<file path="config.mk">
export PLATFORM = asap7
export DESIGN_NAME = fetch_redirect_arbiter_flat
export DESIGN_NICKNAME = d
export VERILOG_FILES = /design/src/rtl/fetch_redirect_arbiter_if.sv /design/src/rtl/fetch_redirect_arbiter.sv /design/src/flat_wrapper.sv
export SDC_FILE = /design/constraint.sdc
export NUM_CORES = 1
export LEC_CHECK = 0
export ABC_AREA = 1
export ABC_CLOCK_PERIOD_IN_PS = 150
export BUFFER_PORTS_ARGS = -buffer_cell BUFx2_ASAP7_75t_R
export CAP_MARGIN = 20
export CORE_AREA = 1 1 14 14.2
export CORNER = BC
export DETAILED_ROUTE_END_ITERATION = 6
export DIE_AREA = 0 0 15 15.2
export GPL_ROUTABILITY_DRIVEN = 0
export GPL_TIMING_DRIVEN = 0
export MAX_ROUTING_LAYER = M5
export PLACE_DENSITY = 0.86
export SYNTH_ARGS = -nofsm -noshare
export SYNTH_HDL_FRONTEND = slang
export SYNTH_SLANG_ARGS = --single-unit
export TNS_END_PERCENT = 20
</file>
<file path="constraint.sdc">
# times in ps, capacitances in fF
create_clock -name clk -period 150 [get_ports clk]
set_clock_uncertainty 5 [all_clocks]
set_input_delay 15 -clock clk [delete_from_list [all_inputs] [get_ports clk]]
set_output_delay 15 -clock clk [all_outputs]
set_load 1 [all_outputs]
</file>
<file path="src/rtl/fetch_redirect_arbiter_if.sv">
// Store/execute/exception to fetch redirect bus: three packet offers in, one slot out.
interface fetch_redirect_arbiter_if #(
  parameter int unsigned PKT_W = 64
);
  localparam int unsigned N_REQ = 3;

  logic [N_REQ-1:0]       req_valid;
  logic [N_REQ*PKT_W-1:0] req_data;
  logic [N_REQ-1:0]       req_accept;
  logic                   can_receive;
  logic [PKT_W-1:0]       data;
  logic                   recv;
  logic                   flush;
  logic [1:0]             grant_ptr;

  modport master (
    output req_valid, req_data, recv, flush,
    input  req_accept, can_receive, data, grant_ptr
  );

  modport slave (
    input  req_valid, req_data, recv, flush,
    output req_accept, can_receive, data, grant_ptr
  );
endinterface

</file>
<file path="src/rtl/fetch_redirect_arbiter.sv">
// Single-slot arbiter feeding fetch: exception requester has absolute priority,
// store and execute requesters share round-robin.
module fetch_redirect_arbiter #(
  parameter int unsigned PKT_W = 64
) (
  input  logic                     clk,
  input  logic                     reset,
  fetch_redirect_arbiter_if.slave  bus
);
  localparam int unsigned N_REQ = 3;

  typedef enum logic {
    ST_EMPTY = 1'b0,
    ST_FULL  = 1'b1
  } state_e;

  state_e           state_q, state_d;
  logic [PKT_W-1:0] data_q, data_d;
  logic [1:0]       ptr_q, ptr_d;

  logic             slot_free;
  logic             capture;
  logic [1:0]       win_idx;
  logic [N_REQ-1:0] win_oh;
  logic [PKT_W-1:0] win_data;
  logic             rr_first;

  always_comb begin
    // pointer value 2 is never produced, but is folded onto requester 0 anyway
    rr_first = (ptr_q == 2'd1);
    win_idx  = 2'd0;
    if (bus.req_valid[2]) begin
      win_idx = 2'd2;
    end else if (bus.req_valid[rr_first]) begin
      win_idx = {1'b0, rr_first};
    end else begin
      win_idx = {1'b0, ~rr_first};
    end

    slot_free = (state_q == ST_EMPTY) || bus.recv;
    capture   = (|bus.req_valid) && slot_free && !bus.flush && !reset;

    win_oh = '0;
    if (capture) begin
      win_oh[win_idx] = 1'b1;
    end

    case (win_idx)
      2'd1:    win_data = bus.req_data[PKT_W +: PKT_W];
      2'd2:    win_data = bus.req_data[2*PKT_W +: PKT_W];
      default: win_data = bus.req_data[0 +: PKT_W];
    endcase
  end

  always_comb begin
    state_d = state_q;
    data_d  = data_q;
    ptr_d   = ptr_q;
    if (reset) begin
      state_d = ST_EMPTY;
      data_d  = '0;
      ptr_d   = '0;
    end else if (bus.flush) begin
      state_d = ST_EMPTY;
    end else if (capture) begin
      state_d = ST_FULL;
      data_d  = win_data;
      if (win_idx != 2'd2) begin
        ptr_d = (win_idx == 2'd0) ? 2'd1 : 2'd0;
      end
    end else if (state_q == ST_FULL && bus.recv) begin
      state_d = ST_EMPTY;
    end
  end

  always_ff @(posedge clk) begin
    state_q <= state_d;
    data_q  <= data_d;
    ptr_q   <= ptr_d;
  end

  assign bus.req_accept  = win_oh;
  assign bus.can_receive = (state_q == ST_FULL);
  assign bus.data        = data_q;
  assign bus.grant_ptr   = ptr_q;
endmodule

</file>
<file path="src/flat_wrapper.sv">
// flat-port wrapper written by rule: the top's interface ports become plain ports
module fetch_redirect_arbiter_flat 
#(
  parameter int unsigned PKT_W = 64
)
  (clk, reset, bus_req_valid, bus_req_data, bus_recv, bus_flush, bus_req_accept, bus_can_receive, bus_data, bus_grant_ptr);
  fetch_redirect_arbiter_if #(.PKT_W(PKT_W)) bus_i ();
  input  logic clk;
  input  logic reset;
  input wire logic [$bits(bus_i.req_valid)-1:0] bus_req_valid;
  input wire logic [$bits(bus_i.req_data)-1:0] bus_req_data;
  input wire logic [$bits(bus_i.recv)-1:0] bus_recv;
  input wire logic [$bits(bus_i.flush)-1:0] bus_flush;
  output wire logic [$bits(bus_i.req_accept)-1:0] bus_req_accept;
  output wire logic [$bits(bus_i.can_receive)-1:0] bus_can_receive;
  output wire logic [$bits(bus_i.data)-1:0] bus_data;
  output wire logic [$bits(bus_i.grant_ptr)-1:0] bus_grant_ptr;
  assign bus_i.req_valid = bus_req_valid;
  assign bus_i.req_data = bus_req_data;
  assign bus_i.recv = bus_recv;
  assign bus_i.flush = bus_flush;
  assign bus_req_accept = bus_i.req_accept;
  assign bus_can_receive = bus_i.can_receive;
  assign bus_data = bus_i.data;
  assign bus_grant_ptr = bus_i.grant_ptr;
  fetch_redirect_arbiter #(.PKT_W(PKT_W)) u_core (.clk(clk), .reset(reset), .bus(bus_i));
endmodule
</file>
==> key figures, run 1 <==
Placed design
  • Total of buffers placed on input and output ports: 266
  • Final HPWL from detailed placement: around 1500 um

Timing
  • Headroom to the max-slew limit: 85.08%
  • Clock period minus final worst setup slack: 210.8 ps
  • Slew @ Worst Pin: 47.73 ps
  • Number of failing hold endpoints at the final stage: 4
  • Hold WS: -0.4258 ps
  • Setup repair after global routing missed its margin: true
  • Number of setup violations in the final report: 69
  • PnR worst setup slack: -60.79 ps
  • Final worst path period share: 140.5%
  • Maximum clock frequency: 4744 MHz
  • Pins Over Slew Limit: 0

Floorplanning
  • Floorplan row count: 48
  • Vertical extent of the die: ~15 um
  • Effective utilization at floorplan: between 40% and 50%
  • Number of top-level pins: 269
  • Die Footprint: 228.0 um^2
  • Core Region: between 150 and 200 um^2
  • Horiz. Die Dim: 15 um

Cells and area
  • Post-synthesis to final-layout area growth: 82.59%
  • Post-layout net count: 1522
  • End-of-flow core utilization: 78.85%
  • Share of layout cells above drive strength 1: 64.98%
  • N_diodes: 0
  • Fillcell total: 619

Status
  • Outcome: complete, but fails checks
  • Failing checks: negative hold slack, negative setup slack

Detailed routing
  • Detailed-route wire length per cell: 2.170 um
  • Total wirelength of the detailed-routed design: 3090 um
  • Routed vias/inst: around 6.3
  • Drt first-iter violations: between 100 and 150
  • Number of vias in the routed layout: 8966
  • Number of routed nets with antenna violations: 0
  • 1st-pass router iterations: 4
  • Final routed DRC violation total: 0

Pwr
  • Power density over the cells: 17960 nW/um^2
  • IR Drop Worst-Case VDD: ~8300 uV
  • Leakage Power: 80.78 nW

Setup path
  • Source of the worst register-to-register timing path: u_core.bus.grant_ptr[0]$_SDFFE_PP0P_
  • WP data required: approximately 130 ps
  • CP Launch Type: flip-flop
  • Startpoint of the worst setup timing path: u_core.bus.can_receive$_SDFFE_PP0P_
  • Arrival time at the worst endpoint: 191 ps
  • Kind of critical path: reg2out
  • CP Max Fanout: 4
  • Kind of capture point of the worst setup path: primary output

Global route
  • Via count of the first global-routing pass: 7152
  • M2 Use GR: 24.22%
  • M3 track demand over resource: between 20% and 30%
  • Gr usage total: around 16%
  • Grt peak-use layer: M3
  • Grt ovf: 0
  • Global-route wire length before repair: 3503 um
  • Maximum number of pins on one net before global-route repair: 12
  • M4 Use GR: about 5.4%

Clock tree
  • Clock latency of the later-clocked register in the worst-skew pair: 48 ps
  • Clock Pin Slew Worst Setup and Hold Paths: 19 ps
  • TritonCTS clock tree: built
  • Count of clock tree sinks: 66
  • Clock Tree Root: BUFx4
  • Max clock buf depth: 2
  • Number of H-tree branching levels: 3
  • TritonCTS Buffers: 9

Synth
  • Synth Net Count: 795
  • Avg Cell Area, Syn: 0.1217 um^2
  • Syn Std Cell Area: 72.54 um^2
  • Unique cell type count in the Yosys netlist: 19
  • Leading post-synthesis cells by cell area: AOI21x1 (31%), DFFHQNx1 (27%), OAI21x1 (10%)
  • Area share of the leading cell type in the synthesized netlist: 31.20%
  • Share of the yosys chip area belonging to registers: 26.53%
  • Number of instances in the synthesized netlist: 596
  • Seq cells post-synth: 66
  • Yosys warns: 1
  • Library cell occupying the most area in the post-synthesis netlist: AOI21x1

Flow run
  • Max_cap viols: 0

Hold path
  • Launch point of the worst hold path: bus_req_data[120]
  • Worst hold path type: in2reg
-- metrics by stage --
stage	TNS, ps	worst slack [ps]	cell area [um^2]	power (mW)	instances
floorplan	-176.2	-3.944	73.21	1.240	596
global placement	-853.2	-25.64	95.40	1.465	958
detailed placement	-889.1	-25.81	95.40	1.471	958
CTS	-1374	-56.32	114.2	2.188	1183
global route	-2298	-64.54	132.4	2.430	1424
finish	-1948	-60.79	132.4	2.379	1424
-- layer usage --
| metal | vias up | wire length, um |
|---|---|---|
| M4 | 205 | 338 |
| M7 | - | 0 |
| M5 | 0 | 214 |
| M3 | 762 | 1641 |
| M6 | 0 | 0 |
| M1 | 3383 | - |
| M2 | 4616 | 895 |
-- critical path: stages (launching register included) --
cell and delay [ps]:
DFFHQNx1 45, INVx2 13, NAND2x2 9, NAND2x2 14
BUFx12f 16, NOR2x2 11, AND2x4 19, BUFx6f 11
-- worst paths after layout --
| check | endpoint | cells after the start | slack (ps) |
|---|---|---|---|
| worst min-delay path | u_core.bus.data[56]$_SDFFE_PP0P_ | 5 | -0.4 |
| worst max-delay path | bus_req_accept[1] | 7 | -61 |
| worst max register to register | u_core.bus.data[0]$_SDFFE_PP0P_ | 9 | -36 |
| worst min register to register | u_core.bus.data[2]$_SDFFE_PP0P_ | 3 | 42 |
-- cells by family after synthesis --
| family | synth area share, % |
|---|---|
| buf+inv | 13.51 |
| simple gates | 17.91 |
| compound gates | 41.99 |
| flops | 26.53 |
| other cells | 0.06030 |
-- flip-flops by register name (all words and copies together) (netlist names) --
| signal | cells |
|---|---|
| u_core.bus.grant_ptr | 1 |
| u_core.bus.data | 64 |
| u_core.bus.can_receive | 1 |
-- cells in the mapped netlist --
master,n
AND2x2,66
DFFHQNx1,66
INVx1,69
BUFx3,12
INVx2,2
NAND2x1,66
AOI21x1,194
OA21x2,1
BUFx4f,4
BUFx6f,6
TIELOx1,1
BUFx2,19
NOR3x1,1
AOI211x1,1
BUFx12f,11
NAND2x2,4
OAI21x1,64
NOR2x1,8
AO21x1,1
-- cell type report --
class                   instances  area, um^2  area share, %
flip-flops and latches         66       19.25          14.53
plain buffers                  52       8.136          6.143
tie cells                       1     0.04374        0.03303
well taps                      96       2.799          2.114
inverters                      71       3.149          2.378
clock buffers                  14       1.939          1.464
clock inverters                 2      0.1458         0.1101
repair buffers                716       53.13          40.11
multi-input cells             406       43.86          33.11
-- cells in the final DEF (no fill, tap or decap), types with 2 or more instances in the layout --
cell type and n:
BUFx2 714, AOI21x1 194, INVx1 68, DFFHQNx1 66, NAND2x1 65, AND2x2 64
OAI21x1 64, BUFx12f 20, BUFx6f 15, BUFx3 15, BUFx4 9, BUFx4f 7
NAND2x2 5, NOR2x1 4, NOR2x2 4, INVx2 3, AND2x4 2, INVx3 2
-- timing repair --
| action | CTS | global route |
|---|---|---|
| hold endpoints to repair | 66 | 66 |
| setup buffers | 11 | 2 |
| hold buffers | 198 | 238 |
| endpoints found under the setup margin | 65 | 69 |
| cloned | 0 | 1 |
| gates resized for setup | 27 | 10 |
| pin swaps | 13 | 2 |
-- power by group --
group / internal [mW] / switching, mW / leakage, nW
clock network: 0.331 / 0.273 / 1.73
registers: 0.724 / 0.0408 / 10.7
logic: 0.544 / 0.466 / 68.3
total: 1.60 / 0.780 / 80.8
Power figures use the tool's default switching activity.
==> run 2: changes to the inputs <==
--- a/config.mk
+++ b/config.mk
@@ -9,14 +9,15 @@
 export ABC_CLOCK_PERIOD_IN_PS = 150
 export BUFFER_PORTS_ARGS = -buffer_cell BUFx2_ASAP7_75t_R
 export CAP_MARGIN = 20
-export CORE_AREA = 1 1 14 14.2
+export CORE_AREA = 1 1 13.4 14.8
 export CORNER = BC
 export DETAILED_ROUTE_END_ITERATION = 6
-export DIE_AREA = 0 0 15 15.2
+export DIE_AREA = 0 0 14.4 15.8
 export GPL_ROUTABILITY_DRIVEN = 0
 export GPL_TIMING_DRIVEN = 0
 export MAX_ROUTING_LAYER = M5
 export PLACE_DENSITY = 0.86
+export RECOVER_POWER = 50
 export SYNTH_ARGS = -nofsm -noshare
 export SYNTH_HDL_FRONTEND = slang
 export SYNTH_SLANG_ARGS = --single-unit
==> key figures, run 2 (synthesized netlist as in run 1, its figures left out) <==
Clock tree
  • Clock latency of the later-clocked register in the worst-skew pair: 47 ps (-2 ps)
  • TritonCTS clock tree: built
  • Number of H-tree branching levels: 3 (unchanged)
  • Max clock buf depth: 2 (unchanged)
  • Count of clock tree sinks: 66 (unchanged)
  • Clock Tree Root: BUFx4
  • Clock Pin Slew Worst Setup and Hold Paths: 17 ps (about the same)
  • TritonCTS Buffers: 9 (unchanged)

Floorplanning
  • Floorplan row count: 50 (+4.2%)
  • Number of top-level pins: 269 (unchanged)
  • Core Region: 166.9 um^2 (-0.61%)
  • Vertical extent of the die: 15.80 um (+3.9%)
  • Horiz. Die Dim: 14.40 um (-4.0%)
  • Effective utilization at floorplan: 43.45% (+0.26 points)
  • Die Footprint: 227.5 um^2 (-0.21%)

Cells and area
  • Share of layout cells above drive strength 1: 64.92% (about the same)
  • N_diodes: 0 (unchanged)
  • Post-Layout Cell Count: 1437 (+0.91%)
  • Most frequent standard cell in the layout excluding fill and tap cells: BUFx2
  • Post-synthesis to final-layout area growth: 84.02%
  • Largest register FFs: 64 (unchanged)
  • Most used cells in the layout excluding fill and tap cells: BUFx2 (721), AOI21x1 (194), INVx1 (69)
  • Post-layout net count: 1532 (+0.66%)

Timing
  • Setup repair after global routing missed its margin: true
  • Pins Over Slew Limit: 0 (unchanged)
  • Headroom to the max-slew limit: 84.46% (-0.62 points)
  • Clock period minus final worst setup slack: 211.8 ps (+1.061 ps)
  • Hold WS: 0.4763 ps (+0.9020 ps)
  • Number of failing hold endpoints at the final stage: 0 (-4)
  • Number of setup violations in the final report: 69 (unchanged)
  • PnR worst setup slack: -61.85 ps (-1.061 ps)
  • Final worst path period share: 141.2% (+0.71 points)
  • Final total negative setup slack: -2116 ps (-168.3 ps)
  • Maximum clock frequency: 4720 MHz (-0.50%)
  • Slew @ Worst Pin: 49.72 ps (+1.988 ps)

Setup path
  • Arrival time at the worst endpoint: 192 ps (about the same)
  • CP peak stage delay: 50 ps (+5 ps)
  • Combined buffer and inverter count along the critical path: 4 (+1)
  • CP Launch Type: flip-flop
  • Cell-by-cell listing of the critical path: BUFx3 > AOI211x1 > BUFx6f > BUFx12f > AND2x4 > BUFx6f
  • Kind of capture point of the worst setup path: primary output
  • Top cell family by delay on the critical path: buffers and inverters
  • Kind of critical path: reg2out
  • CP Max Fanout: 4 (unchanged)
  • Critical-path cell with the highest stage delay: DFFHQNx1
  • WP data required: 130 ps (about the same)
  • Most common cell type on the critical path: BUFx6f

Detailed routing
  • Number of routed nets with antenna violations: 0 (unchanged)
  • Drt first-iter violations: 114 (-12%)
  • Detailed-route wire length per cell: 2.125 um (-2.1%)
  • Number of vias in the routed layout: 8882 (-0.94%)
  • Total wirelength of the detailed-routed design: 3054 um (-1.2%)
  • Routed vias/inst: 6.181 (-1.8%)
  • Final routed DRC violation total: 0 (unchanged)
  • 1st-pass router iterations: 4 (unchanged)

Global route
  • Grt ovf: 0 (unchanged)
  • Global-route wire length before repair: 3541 um (+1.1%)
  • Maximum number of pins on one net before global-route repair: 11 (-1)
  • Gr usage total: 15.91% (+0.27 points)
  • Via count of the first global-routing pass: 7368 (+3.0%)

Pwr
  • Overall power: 2.383 mW (+0.19%)
  • Power density over the cells: 17850 nW/um^2 (-0.59%)
  • Leakage Power: 81.48 nW (+0.87%)
  • IR Drop Worst-Case VDD: 6252 uV (-25%)

Status
  • Failing checks: negative setup slack
  • Outcome: complete, but fails checks

Flow run
  • Max_cap viols: 0 (unchanged)

Placed design
  • Total of buffers placed on input and output ports: 266 (unchanged)
  • Cell count after placement: 962 (+0.42%)
  • Final HPWL from detailed placement: 1510 um (about the same)

Hold path
  • Worst hold path type: in2reg
-- run 2: changes by cell type in the layout (fill, tap and decap cells not counted), sizes merged --
cell | before | now
INV | 73 | 71
BUF | 782 | 793
-- run 2: report_power, final --
part | internal [mW] | leakage [nW] | switching, mW
clock | 0.339 | 1.69 | 0.257
combinational | 0.556 | 69.1 | 0.465
sequential | 0.725 | 10.7 | 0.0419
total | 1.62 | 81.5 | 0.764
-- run 2: per-layer routing --
layer	share of wire, %	vias up	GRT usage [%]	wire length [um]
M2	30	4598	24.58	922
M6	0	0	-	0
M5	8.2	0	5.584	250
M4	8.3	206	3.674	254
M3	53	676	25.67	1627
M1	-	3402	-	-
M7	0	-	-	0
-- run 2: final cells by class --
type | instances | area [um^2]
fill | 606 | 33.46
buffer | 51 | 8.106
inverter | 71 | 3.135
tap | 100 | 2.916
tie | 1 | 0.04374
timing repair buffer | 727 | 54.41
multi-input combinational | 406 | 43.62
clock buffer | 15 | 1.997
sequential | 66 | 19.25
-- run 2: worst paths after layout --
path	startpoint	to	slack [ps]	cells after the start
worst min-delay path	bus_req_data[92]	u_core.bus.data[28]$_SDFFE_PP0P_	0.5	5
worst min register to register	u_core.bus.data[29]$_SDFFE_PP0P_	u_core.bus.data[29]$_SDFFE_PP0P_	42	3
worst max-delay path	u_core.bus.grant_ptr[0]$_SDFFE_PP0P_	bus_req_accept[1]	-62	6
worst max register to register	u_core.bus.grant_ptr[0]$_SDFFE_PP0P_	u_core.bus.data[2]$_SDFFE_PP0P_	-38	8
-- run 2: through the flow --
step,utilization [%],worst slack (ps),area (um^2)
floorplan,-,-3.944,73.21
global placement,57.21,-26.80,95.51
detailed placement,57.21,-27.57,95.51
CTS,68.18,-59.70,113.8
global route,79.96,-71.11,133.5
finish,79.96,-61.85,133.5
-- run 2: worst reg2reg max path, stage by stage (launching register included) --
cell and delay [ps]:
DFFHQNx1 50, NOR2x1 17, AOI211x1 20, BUFx6f 18, BUFx3 15, BUFx12f 15
BUFx6f 20, AOI21x1 9, AOI21x1 9
-- run 2: what timing repair did --
item | 4_1_cts | 5_1_grt
hold endpoints to repair | 66 | 66
hold buffers | 199 | 240
setup endpoints to repair | 65 | 69
cloned | 0 | 5
gates resized for setup | 22 | 23
pin swaps | 5 | 4
setup buffers | 9 | 8
